File: config.mk
export PLATFORM = ihp-sg13g2
export DESIGN_NAME = ai_policy_scheduler_flat
export DESIGN_NICKNAME = d
export VERILOG_FILES = /design/src/rtl/ai_policy_scheduler_if.sv /design/src/rtl/ai_policy_scheduler.sv /design/src/flat_wrapper.sv
export SDC_FILE = /design/constraint.sdc
export NUM_CORES = 1
export LEC_CHECK = 0
export ABC_CLOCK_PERIOD_IN_PS = 3100
export BUFFER_PORTS_ARGS = -buffer_cell sg13g2_buf_2
export CORE_MARGIN = 18
export CORE_UTILIZATION = 40
export CTS_CLUSTER_DIAMETER = 120
export DETAILED_ROUTE_END_ITERATION = 6
export GPL_TIMING_DRIVEN = 0
export PLACE_DENSITY = 0.63
export SLEW_MARGIN = 10
export SYNTH_ARGS = -nofsm -noshare
export SYNTH_HDL_FRONTEND = slang
export SYNTH_SLANG_ARGS = --single-unit
File: constraint.sdc
create_clock -name clk -period 3.1 [get_ports clk]
set_input_delay 0.31 -clock clk [delete_from_list [all_inputs] [get_ports clk]]
set_output_delay 0.31 -clock clk [all_outputs]
set_load 0.005 [all_outputs]
File: src/rtl/ai_policy_scheduler_if.sv
// Policy ROM read port shared by the AI scheduler (master) and the ROM (slave).
// The scheduler drives the read strobe and address; the ROM returns move codes.
interface ai_policy_scheduler_if #(
  parameter int unsigned ADDR_W = 16,
  parameter int unsigned DATA_W = 2
);

  logic              mem_en;
  logic [ADDR_W-1:0] mem_addr;
  logic [DATA_W-1:0] mem_dout;

  modport master (
    output mem_en,
    output mem_addr,
    input  mem_dout
  );

  modport slave (
    input  mem_en,
    input  mem_addr,
    output mem_dout
  );

endinterface : ai_policy_scheduler_if

File: src/rtl/ai_policy_scheduler.sv
// ai_policy_scheduler: time-shares one single-port policy ROM between two AI
// players. Each accepted frame tick snapshots both state addresses, performs
// one ROM lookup per requesting player and holds each player's action until
// its next lookup. Player order alternates between frames that serve both.
// Optional feature macro: AI_OVERRUN_CNT_EN adds the saturating overrun_cnt
// output; without it the port and counter are absent.
module ai_policy_scheduler #(
  parameter int unsigned ADDR_W = 16,
  parameter int unsigned DATA_W = 2,
  parameter int unsigned RD_LAT = 2
) (
  input  logic                   clk,
  input  logic                   rst_n,
  input  logic                   en,
  input  logic                   frame_tick,
  input  logic [1:0]             req,
  input  logic [ADDR_W-1:0]      addr0,
  input  logic [ADDR_W-1:0]      addr1,
  ai_policy_scheduler_if.master  rom,
  output logic [2:0]             action0,
  output logic [2:0]             action1,
  output logic [1:0]             act_valid,
  output logic                   busy,
  output logic                   overrun
`ifdef AI_OVERRUN_CNT_EN
  ,
  output logic [7:0]             overrun_cnt
`endif
);

  localparam int unsigned CNT_W = 4;
  localparam int unsigned ACT_W = 3;

  localparam logic [1:0] ST_IDLE  = 2'd0;
  localparam logic [1:0] ST_ISSUE = 2'd1;
  localparam logic [1:0] ST_WAIT  = 2'd2;

  // registered state and outputs
  logic [1:0]        state_q,     state_d;
  logic [1:0]        pend_q,      pend_d;
  logic [ADDR_W-1:0] snap0_q,     snap0_d;
  logic [ADDR_W-1:0] snap1_q,     snap1_d;
  logic              sel_q,       sel_d;
  logic              both_q,      both_d;
  logic              rr_q,        rr_d;
  logic [CNT_W-1:0]  cnt_q,       cnt_d;
  logic              mem_en_q,    mem_en_d;
  logic [ADDR_W-1:0] mem_addr_q,  mem_addr_d;
  logic [ACT_W-1:0]  action0_q,   action0_d;
  logic [ACT_W-1:0]  action1_q,   action1_d;
  logic [1:0]        act_valid_q, act_valid_d;
  logic              busy_q,      busy_d;
  logic              overrun_q,   overrun_d;

  logic              tick_ok;
  logic              first_sel;
  logic [DATA_W:0]   dout_ext;
  logic [ACT_W-1:0]  action_new;

  // move code 0..3 maps to action 1..4; 0 is reserved for "no move"
  always_comb begin
    dout_ext   = {1'b0, rom.mem_dout};
    action_new = ACT_W'(dout_ext) + 3'd1;
  end

  // first player of a frame: the lone requester, or rr when both request
  always_comb begin
    first_sel = rr_q;
    if (req == 2'b01) begin
      first_sel = 1'b0;
    end else if (req == 2'b10) begin
      first_sel = 1'b1;
    end
  end

  // next-state and next-output logic
  always_comb begin
    state_d     = state_q;
    pend_d      = pend_q;
    snap0_d     = snap0_q;
    snap1_d     = snap1_q;
    sel_d       = sel_q;
    both_d      = both_q;
    rr_d        = rr_q;
    cnt_d       = cnt_q;
    mem_en_d    = 1'b0;
    mem_addr_d  = mem_addr_q;
    action0_d   = action0_q;
    action1_d   = action1_q;
    act_valid_d = 2'b00;
    overrun_d   = 1'b0;
    tick_ok     = frame_tick & en;

    case (state_q)
      ST_IDLE: begin
        if (tick_ok) begin
          pend_d  = req;
          snap0_d = addr0;
          snap1_d = addr1;
          both_d  = &req;
          if (req != 2'b00) begin
            state_d    = ST_ISSUE;
            sel_d      = first_sel;
            mem_en_d   = 1'b1;
            mem_addr_d = first_sel ? addr1 : addr0;
          end
        end
      end

      ST_ISSUE: begin
        cnt_d   = CNT_W'(RD_LAT);
        state_d = ST_WAIT;
      end

      ST_WAIT: begin
        if (cnt_q == CNT_W'(1)) begin
          if (sel_q) begin
            action1_d = action_new;
          end else begin
            action0_d = action_new;
          end
          pend_d[sel_q]      = 1'b0;
          act_valid_d[sel_q] = 1'b1;
          if (pend_q[~sel_q]) begin
            state_d    = ST_ISSUE;
            sel_d      = ~sel_q;
            mem_en_d   = 1'b1;
            mem_addr_d = sel_q ? snap0_q : snap1_q;
          end else begin
            state_d = ST_IDLE;
            if (both_q) begin
              rr_d = ~rr_q;
            end
          end
        end else begin
          cnt_d = cnt_q - CNT_W'(1);
        end
      end

      default: begin
        state_d = ST_IDLE;
      end
    endcase

    // a tick arriving mid-frame is dropped and flagged, never queued
    if ((state_q != ST_IDLE) && tick_ok) begin
      overrun_d = 1'b1;
    end

    busy_d = (state_d != ST_IDLE);
  end

  // state and output registers
  always_ff @(posedge clk or negedge rst_n) begin
    if (!rst_n) begin
      state_q     <= ST_IDLE;
      pend_q      <= 2'b00;
      snap0_q     <= '0;
      snap1_q     <= '0;
      sel_q       <= 1'b0;
      both_q      <= 1'b0;
      rr_q        <= 1'b0;
      cnt_q       <= '0;
      mem_en_q    <= 1'b0;
      mem_addr_q  <= '0;
      action0_q   <= 3'd0;
      action1_q   <= 3'd0;
      act_valid_q <= 2'b00;
      busy_q      <= 1'b0;
      overrun_q   <= 1'b0;
    end else begin
      state_q     <= state_d;
      pend_q      <= pend_d;
      snap0_q     <= snap0_d;
      snap1_q     <= snap1_d;
      sel_q       <= sel_d;
      both_q      <= both_d;
      rr_q        <= rr_d;
      cnt_q       <= cnt_d;
      mem_en_q    <= mem_en_d;
      mem_addr_q  <= mem_addr_d;
      action0_q   <= action0_d;
      action1_q   <= action1_d;
      act_valid_q <= act_valid_d;
      busy_q      <= busy_d;
      overrun_q   <= overrun_d;
    end
  end

`ifdef AI_OVERRUN_CNT_EN
  logic [7:0] overrun_cnt_q;

  // saturating count of dropped ticks, updated together with the overrun pulse
  always_ff @(posedge clk or negedge rst_n) begin
    if (!rst_n) begin
      overrun_cnt_q <= 8'd0;
    end else if (overrun_d && (overrun_cnt_q != 8'hFF)) begin
      overrun_cnt_q <= overrun_cnt_q + 8'd1;
    end
  end

  assign overrun_cnt = overrun_cnt_q;
`endif

  assign rom.mem_en   = mem_en_q;
  assign rom.mem_addr = mem_addr_q;
  assign action0      = action0_q;
  assign action1      = action1_q;
  assign act_valid    = act_valid_q;
  assign busy         = busy_q;
  assign overrun      = overrun_q;

endmodule : ai_policy_scheduler
File: src/flat_wrapper.sv
// flat-port wrapper written by rule: the top's interface ports become plain ports
module ai_policy_scheduler_flat 
#(
  parameter int unsigned ADDR_W = 16,
  parameter int unsigned DATA_W = 2,
  parameter int unsigned RD_LAT = 2
)
  (clk, rst_n, en, frame_tick, req, addr0, addr1, action0, action1, act_valid, busy, overrun, rom_mem_en, rom_mem_addr, rom_mem_dout);
  ai_policy_scheduler_if #(.ADDR_W(ADDR_W), .DATA_W(DATA_W)) rom_i ();
  input  logic clk;
  input  logic rst_n;
  input  logic en;
  input  logic frame_tick;
  input  logic [1:0] req;
  input  logic [ADDR_W-1:0] addr0;
  input  logic [ADDR_W-1:0] addr1;
  output logic [2:0] action0;
  output logic [2:0] action1;
  output logic [1:0] act_valid;
  output logic busy;
  output logic overrun;
  output wire logic [$bits(rom_i.mem_en)-1:0] rom_mem_en;
  output wire logic [$bits(rom_i.mem_addr)-1:0] rom_mem_addr;
  input wire logic [$bits(rom_i.mem_dout)-1:0] rom_mem_dout;
  assign rom_mem_en = rom_i.mem_en;
  assign rom_mem_addr = rom_i.mem_addr;
  assign rom_i.mem_dout = rom_mem_dout;
  ai_policy_scheduler #(.ADDR_W(ADDR_W), .DATA_W(DATA_W), .RD_LAT(RD_LAT)) u_core (.clk(clk), .rst_n(rst_n), .en(en), .frame_tick(frame_tick), .req(req), .addr0(addr0), .addr1(addr1), .rom(rom_i), .action0(action0), .action1(action1), .act_valid(act_valid), .busy(busy), .overrun(overrun));
endmodule
### Word level (Yosys, flattened, before mapping)

Cells that the tools add are included.

| storage, ports and cells | value |
|---|---|
| input bits | 40 |
| bits in registers | 70 |
| logic and storage cells | 88 |
| output and inout bits | 27 |

| cells by class | value |
|---|---|
| eq/ne operators | 10 |
| $add $sub $neg | 2 |
| reductions and logical operators | 16 |
| muxes and demuxes | 36 |
| $lt $le $gt $ge | 3 |
| bitwise gates (word level) | 6 |

Operators by type and width:

| operator | count |
|---|---|
| $mux 16 | 6 |
| $pmux 16 s2 | 1 |
| $mux 1 | 15 |
| $mux 2 | 7 |
| $reduce_bool 2->1 | 5 |
| $reduce_and 3->1 | 3 |
| $ne 2x1->1 const B | 4 |
| $pmux 4 s2 | 1 |
| $pmux 2 s3 | 1 |
| $reduce_and 2->1 | 3 |
| $reduce_and 5->1 | 1 |
| $eq 2x1->1 const B | 2 |
| $eq 2x2->1 const B | 2 |
| $eq 4x1->1 const B | 1 |
| $lt 1x2->1 const B | 2 |
| $mux 4 | 1 |
| $pmux 1 s2 | 2 |
| $pmux 2 s2 | 1 |
| $reduce_and 4->1 | 1 |
| $sub 4x1->4 const B | 1 |
| $add 2x1->3 const B | 1 |
| $not 1->1 | 3 |
| $and 2x2->2 | 1 |
| $logic_and 1x1->1 | 2 |
| 6 further kinds | 6 |

### Logic depth before layout (Yosys ltp)

Gate-level depths: netlist (run 1).

| logic depth | value |
|---|---|
| word-level depth | 8 |
| mapped depth | 7 |

### Worst setup path before layout (run 1)

Ideal clock, no wire load.

| timing | value |
|---|---|
| kind | input port to flip-flop |
| start | in req[0] |
| end | reg u_core.mem_addr_q[0], in the netlist u_core.rom.mem_addr[0] |
| setup slack | 1.987 ns |
| buffers on the path | 2 |
| arrival time | 0.986 ns |
| setup time | 0.128 ns |
| required time | 2.972 ns |
| stages on the path | 6 |
| cell sequence | buf_1 inv_1 a21oi_2 buf_1 a221oi_1 o21ai_1 |

| between the ends | value |
|---|---|
| cells in the longest elaborated chain, start to end | 7 |
| elaborated cells on any way between the ends | 11 |
| classes of those cells | eq/ne: 3; mux: 6; reduce/logical: 2 |

Ends and longest elaborated chain:

| element | RTL line | text |
|---|---|---|
| start: declaration | flat_wrapper.sv:14 | `input logic [1:0] req;` |
| $eq 2x2->1 | ai_policy_scheduler.sv:71 | `end else if (req == 2'b10) begin` |
| $mux 1 | ai_policy_scheduler.sv:71 |  |
| $mux 1 | ai_policy_scheduler.sv:69 | `if (req == 2'b01) begin` |
| $mux 16 | ai_policy_scheduler.sv:105 | `mem_addr_d = first_sel ? addr1 : addr0;` |
| $mux 16 | ai_policy_scheduler.sv:101 | `if (req != 2'b00) begin` |
| $mux 16 | ai_policy_scheduler.sv:96 | `if (tick_ok) begin` |
| $pmux 16 s2 | ai_policy_scheduler.sv:94 | `case (state_q)` |
| end signal: assignment | ai_policy_scheduler.sv:181 | `mem_addr_q <= mem_addr_d;` |
| end: declaration | ai_policy_scheduler.sv:48 | `logic [ADDR_W-1:0] mem_addr_q, mem_addr_d;` |

Parallel ways exist; a longest one is shown, timed or not. The select of a mux whose other input is x is not followed.
A chain may end at the register's enable or synchronous reset.

==> summary.md, run 1 <==
| Metric | Value |
|---|---|
| Status | complete, but fails checks |
| Failing checks | fanout limit |
| Post-detailed-route wirelength per cell | roughly 30 um |
| Type of destination of the critical path | flip-flop |
| Via count | 3149 |
| Post-layout util | 0.492 |
| Final Cycle Share | 0.558 |
| Cts hold-fix bufs | 0 |
| Worst r2r src | u_core.rom.mem_en$_DFF_PN0_ |
| Fraction of layout cells with a size suffix above 1 | 0.204 |
| Worst path required time | roughly 3.3 ns |
| Die area | between 20000 and 30000 um^2 |
| Clock root buffer | buf_4 |
| Mapped Nets | ~390 |
| Initial Utilization | 0.406 |
| RSZ-0062 raised after global routing | no |
| Slew Limit Fails | 0 |
| Syn Area/Cell | between 15 and 20 um^2 |
| Max Clock Skew | about 0.0056 ns |
| Max-Cap Viols | 0 |
| Seq/Total Area, Yosys | 0.531 |
| Crit-path slowest cell | nor2_1 |
| Skew-Pair Late Insertion Delay | 0.33 ns |
| Non-Filler Instances | between 400 and 500 |
| CTS Buf Count | 17 |
| Setup violators final | 0 |
| Final ANT Viol Nets | 0 |
| LEAKAGE | about 540 nW |
| Fmax | about 580 MHz |
| Power Dens Cells | approximately 450 nW/um^2 |
| Fin crit period | ~1.7 ns |
| CP Launch Point | u_core.rom.mem_en$_DFF_PN0_ |
| Post-CTS sizing | 0 |
| H-tree depth | 4 |
| Syn-to-layout area delta | 21.3% |
| Post-synth top area cell | dfrbpq_1 |
| Largest net degree at the start of global routing | 17 |
| Core area | around 16000 um^2 |
| Inst Count DP | 461 |
| Initial antenna violation count | 0 |
| Crit-path max cell delay | 0.23 ns |
| Most used cell, CP | buf_1 |
| DRC viols | 0 |
| Worst hold slack | about 0.18 ns |
| Pre-antenna DRT Iters | 4 |
| Max clock buf depth | 2 |
| CTS tree | built |
| Worst vdd ir | about 0.0038 V |
| WL Metal4 | slightly above 500 um |
| Final hold violations | 0 |
| Layout Nets | 520 |
| Setup crit start kind | flip-flop |
| Tightest Hold Check Type | input port to flip-flop |
| Diode count | 0 |
| Syn. warnings | 1 |
| Die span in y | between 150 and 200 um |
| Clock-pin slew on the worst setup and hold paths | ~0.03 ns |
| Crit path max fanout | 8 |
| Gate power share | 0.271 |
| HPWL after detailed placement | around 11 mm |
| Setup_tns | 0 ns |
| Metal3 wire length | 5.96 mm |
| Fin worst setup slack | about 1.4 ns |
| Yosys reg bits | 69 |
| Int Power | ~2.6 mW |
| Setup bufs post-CTS | 0 |
| FF+latch area | approximately 3400 um^2 |
| N_taps | 0 |
| Row Count | 33 |
| Synthesized area | roughly 6400 um^2 |
| Tot GR Track Use | 0.0772 |
| IO Count | 67 |
| Slew margin rel. | 0.882 |
| Synth area leaders | dfrbpq_1 (53%), mux2_1 (11%), o21ai_1 (7.8%) |
| Crit-path cells | buf_1 > nor2_1 > and4_1 > buf_4 > buf_1 > buf_2 > buf_1 > o21ai_1 > o21ai_1 |
| Synth Instances | between 300 and 400 |
| Gpl congestion | between 0.4 and 0.5 |
| Sw Share | 0.250 |
| Iteration-0 DRC Markers | between 200 and 250 |
| Pre-CTS setup slack | around 1.4 ns |
| Total gr overflow | 0 |
| Fillers | 925 |
| Worst Max-Slew Pin Slew | 0.296 ns |
| Die width | about 160 um |
| Wl on Metal2 | 7.95 mm |
| Crit Path Category | flip-flop to flip-flop |
| Sequential power share | 0.542 |
| Min-delay src | addr1[4] |
| PortBufs | 66 |
| DR vias/cell | ~6.4 |
| Multi-input logic area | roughly 2700 um^2 |
| Synth cell types | 28 |
| Arr. time, crit path | about 1.9 ns |
| Routed wire length | about 14 mm |
| Yosys top cell area share | 0.531 |
| Clock Power Share | 0.187 |
| Sw power | between 0.8 and 0.9 mW |
| CTS sink cnt | 69 |
| Pins over their fanout limit | 1 |
| First-pass GRT wire length | roughly 22 mm |
| Number of global-route vias before repair | approximately 3200 |
## metal layers
metal,vias to the layer above,global-route usage,part of all wire
Metal5,-,0,0.0015
Metal4,2,0,0.036
Metal3,93,0.113,0.41
Metal2,1465,0.207,0.55
Metal1,1589,-,-
## cells in the mapped netlist (all sizes together)
| library cell | instances |
|---|---|
| nand3b | 2 |
| o21ai | 55 |
| nor2b | 2 |
| a22oi | 3 |
| xor2 | 2 |
| dfrbpq | 69 |
| nor4 | 1 |
| nand2b | 19 |
| and4 | 2 |
| nand2 | 25 |
| buf | 31 |
| nor3 | 5 |
| mux2 | 39 |
| nor2 | 9 |
| a221oi | 16 |
| nand4 | 2 |
| or2 | 4 |
| inv | 9 |
| and2 | 2 |
| nand3 | 36 |
| a21oi | 20 |
## cells in the final DEF (no fill, tap or decap), types with 3 or more instances in the layout
cell	Yosys	final
buf_2	9	75
dfrbpq_1	69	69
buf_1	19	61
o21ai_1	55	55
mux2_1	39	39
nand3_1	36	36
nand2_1	25	25
inv_1	9	20
nand2b_1	19	19
a21oi_1	19	19
buf_8	2	18
a221oi_1	16	16
nor2_1	7	7
or2_1	4	4
nor3_1	4	4
a22oi_1	3	3
## critical path, delay by kind of cell, from the launching register on
kind            cells  cell delay [ns]
simple gates        2             0.44
flops               1             0.18
buf+inv             5             0.77
compound gates      2             0.20
## area by class of cell
class	instances	share of cell area
Buffer	31	0.0364
Multi-Input combinational cell	244	0.344
Clock inverter	11	0.00775
Timing Repair Buffer	108	0.117
Inverter	9	0.00634
Sequential cell	69	0.438
Clock buffer	17	0.0508
## registers in the layout, summed over array words and instances, names as in the netlist
name,count
u_core.pend_q,2
u_core.act_valid,2
u_core.both_q,1
u_core.snap0_q,16
u_core.rom.mem_addr,16
u_core.action0,3
u_core.overrun,1
u_core.rr_q,1
u_core.rom.mem_en,1
u_core.state_q,1
u_core.action1,3
u_core.sel_q,1
u_core.cnt_q,4
u_core.busy,1
u_core.snap1_q,16
## final timing paths
kind,endpoint,slack (ns),cells past startpoint
setup / recovery,u_core.rom.mem_addr[6]$_DFFE_PN0P_,1.37,9
hold / removal,u_core.snap1_q[4]$_DFFE_PN0P_,0.18,2
setup reg to reg,u_core.rom.mem_addr[6]$_DFFE_PN0P_,1.37,9
hold reg to reg,u_core.rom.mem_addr[11]$_DFFE_PN0P_,0.29,2
max in group asynchronous,u_core.pend_q[1]$_DFFE_PN0P_,2.08,5
min in group asynchronous,u_core.rom.mem_addr[4]$_DFFE_PN0P_,0.47,3
## stage by stage
| step | instance area (um^2) | total power [mW] |
|---|---|---|
| 6_report | 7720 | 3.50 |
| 5_1_grt | 7720 | 3.69 |
| 4_1_cts | 7720 | 3.51 |
| 3_5_place_dp | 7270 | 2.85 |
| 3_3_place_gp | 6970 | 2.78 |
| 2_1_floorplan | 6370 | 2.48 |
## logic make-up (layout without fill, tap and decap cells)
logic type                Yosys count  after routing  share of synthesized area
and+or+nand+nor                   109            109                      0.152
DFF                                69             69                      0.531
AOI/OAI and AO/OA                  94             94                      0.149
muxes                              39             39                      0.111
xor gates and xnor gates            2              2                    0.00456
buffers and inverters              40            176                     0.0519
## power by group through the flow
stage	sequential (mW)	clock, mW	combinational (mW)
floorplan	1.88	0	0.601
global placement	1.91	0	0.877
detailed placement	1.91	0	0.943
CTS	1.90	0.666	0.952
global route	1.93	0.710	1.06
finish	1.90	0.656	0.948
No activity file was read; power rests on OpenSTA's default activity.
==> run 2: changes to the inputs <==
- ABC_CLOCK_PERIOD_IN_PS: 3100 -> 1800
- clock period: 3.1 -> 1.8 ns (I/O delays scaled with it)
==> run 2 against run 1 <==
Effect of this change:
- the run still ends with fanout limit unresolved
- first-iteration DRC count is 4.7% lower
- sequential power rose by 72%
- routed wire length is 0.38% lower
- largest cell class unchanged
- critical endpoint is now u_core.snap0_q[15]$_DFFE_PN0P_
- worst hold slack worse by 0.13 ns
==> summary.md, run 2 (synthesized netlist as in run 1, its figures left out) <==
| Metric | Value |
|---|---|
| Skew-Pair Late Insertion Delay | 0.33 ns (about the same) |
| Largest delay share family, worst path | buffers and inverters |
| Crit-path max cell delay | 0.27 ns (+0.04 ns) |
| Sw Share | 0.250 (about the same) |
| Fmax | 612 MHz (+5.7%) |
| Pre-antenna DRT Iters | 4 (unchanged) |
| Gr busiest metal | Metal2 |
| PortBufs | 66 (unchanged) |
| Sequential power share | 0.541 (about the same) |
| Layout Nets | 520 (unchanged) |
| Initial Utilization | 0.406 (unchanged) |
| Metal3 usage | 0.113 (unchanged) |
| Most used cell, CP | buf_1 |
| Final ANT Viol Nets | 0 (unchanged) |
| LEAKAGE | 541 nW (about the same) |
| Metal2 usage | 0.207 (unchanged) |
| Core area | 15700 um^2 (unchanged) |
| Power Dens Cells | 780 nW/um^2 (+72%) |
| Die span in y | 162 um (unchanged) |
| Fraction of layout cells with a size suffix above 1 | 0.207 (+0.00204) |
| Die width | 162 um (unchanged) |
| Metal4 usage | 0 (unchanged) |
| Initial antenna violation count | 0 (unchanged) |
| Largest net degree at the start of global routing | 17 (unchanged) |
| Crit path max fanout | 8 (unchanged) |
| N_taps | 0 (unchanged) |
| DR vias/cell | 6.37 (-1.0%) |
| Syn-to-layout area delta | 21.3% (about the same) |
| Crit Path Category | flip-flop to flip-flop |
| Die area | 26300 um^2 (unchanged) |
| Failing checks | fanout limit |
| Post-route cell area | 7730 um^2 (about the same) |
| Slew margin rel. | 0.886 (+0.00462) |
| Via count | 3117 (-1.0%) |
| IO Count | 67 (unchanged) |
| Clock root buffer | buf_4 |
| Worst hold slack | 0.0466 ns (-0.130 ns) |
| Tightest Hold Check Type | input port to flip-flop |
| Worst Max-Slew Pin Slew | 0.285 ns (-0.0116 ns) |
| Number of global-route vias before repair | 3213 (unchanged) |
| Max Clock Skew | 0.00502 ns (-0.000585 ns) |
| Worst vdd ir | 0.00748 V (+96%) |
| Pins over their fanout limit | 1 (unchanged) |
| RSZ-0062 raised after global routing | no |
| CTS tree | built |
| Cts hold-fix bufs | 0 (unchanged) |
| Commonest non-fill, non-tap cell in the layout | buf_2 |
| Status | complete, but fails checks |
| Max-Cap Viols | 0 (unchanged) |
| Slew Limit Fails | 0 (unchanged) |
| Gate power share | 0.271 (about the same) |
| Worst path required time | 2.02 ns (-1.28 ns) |
| Post-detailed-route wirelength per cell | 29.4 um (-0.38%) |
| Max clock buf depth | 2 (unchanged) |
| Clock Power Share | 0.188 (about the same) |
| CTS sink cnt | 69 (unchanged) |
| Int Power | 4.52 mW (+72%) |
| Sw power | 1.51 mW (+72%) |
| Diode count | 0 (unchanged) |
| Non-Filler Instances | 489 (unchanged) |
| First-pass GRT wire length | 22.4 mm (unchanged) |
| Reg2reg setup slack | 0.16 ns (-1.21 ns) |
| CTS Buf Count | 17 (unchanged) |
| Final Cycle Share | 0.908 (+0.351) |
| Clock-pin slew on the worst setup and hold paths | 0.03 ns (about the same) |
| Gpl congestion | 0.469 (unchanged) |
| Tot GR Track Use | 0.0772 (unchanged) |
| DRC viols | 0 (unchanged) |
| Type of destination of the critical path | flip-flop |
| Crit-path cells | buf_1 > nor2_2 > nand2b_1 > buf_2 > buf_1 > buf_2 > buf_1 > mux2_1 |
| Total gr overflow | 0 (unchanged) |
| Setup crit start kind | flip-flop |
| Inst Count DP | 461 (unchanged) |
| HPWL after detailed placement | 11.1 mm (unchanged) |
| Most frequent cells in the layout | buf_2 (75), dfrbpq_1 (69), buf_1 (61) |
| Crit-path slowest cell | buf_1 |
| Routed wire length | 14.4 mm (-0.38%) |
| H-tree depth | 4 (unchanged) |
| Setup violators final | 0 (unchanged) |
| Final hold violations | 0 (unchanged) |
| Placed Area | 7270 um^2 (unchanged) |
| WP buf/inv | 5 (unchanged) |
| Arr. time, crit path | 1.85 ns (-0.08 ns) |
| Row Count | 33 (unchanged) |
| Fin crit period | 1.64 ns (-0.0938 ns) |
| Iteration-0 DRC Markers | 224 (-4.7%) |
| Setup_tns | 0 ns (unchanged) |
## run 2: cell count changes in the layout (fill, tap and decap cells not counted)
cell    previous run  this run
nor2_1             7         6
nor2_2             2         3
## run 2: routing by layer
metal / part of all wire / wire (um)
Metal2: 0.54 / 7790
Metal3: 0.42 / 6000
Metal4: 0.041 / 587
Metal5: 0 / 0
## run 2: cell type report
type,instances,area (um^2)
Multi-Input combinational cell,244,2660
Fill cell,925,7960
Timing Repair Buffer,108,904
Clock buffer,17,392
Sequential cell,69,3380
Inverter,9,49.0
Clock inverter,11,59.9
Buffer,31,281
## run 2: power groups by stage
stage	Clock (mW)	Combinational (mW)	Sequential, mW
after detailed placement	0	1.62	3.29
after floorplan	0	1.03	3.23
final	1.13	1.63	3.26
after CTS	1.15	1.64	3.27
after global routing	1.22	1.82	3.32
after global placement	0	1.51	3.28
## run 2: through the flow
| stage | worst slack [ns] | power (mW) | utilization |
|---|---|---|---|
| global placement | 0.483 | 4.79 | 0.444 |
| global route | 0.0139 | 6.36 | 0.492 |
| finish | 0.165 | 6.03 | 0.492 |
| CTS | 0.0706 | 6.05 | 0.492 |
| detailed placement | 0.0867 | 4.91 | 0.463 |
| floorplan | 0.722 | 4.26 | - |
## run 2: worst paths after layout
path | startpoint | end | cells past startpoint
max in group asynchronous | rst_n | u_core.pend_q[1]$_DFFE_PN0P_ | 5
worst min-delay path | addr1[4] | u_core.snap1_q[4]$_DFFE_PN0P_ | 2
worst max-delay path | u_core.rom.mem_en$_DFF_PN0_ | u_core.snap0_q[15]$_DFFE_PN0P_ | 8
min in group asynchronous | rst_n | u_core.rom.mem_addr[4]$_DFFE_PN0P_ | 3
worst min register to register | u_core.rom.mem_addr[11]$_DFFE_PN0P_ | u_core.rom.mem_addr[11]$_DFFE_PN0P_ | 2
worst max register to register | u_core.rom.mem_en$_DFF_PN0_ | u_core.snap0_q[15]$_DFFE_PN0P_ | 8
## run 2: repair_timing
action,4_1_cts,5_1_grt
setup endpoints to repair,0,9
resized for setup,0,1
setup buffers,0,0
## run 2: worst register-to-register path, stage delays in order, from the launching register on
cell	delay (ns)
dfrbpq_1	0.19
buf_1	0.19
nor2_2	0.13
nand2b_1	0.06
buf_2	0.08
buf_1	0.21
buf_2	0.18
buf_1	0.27
mux2_1	0.23
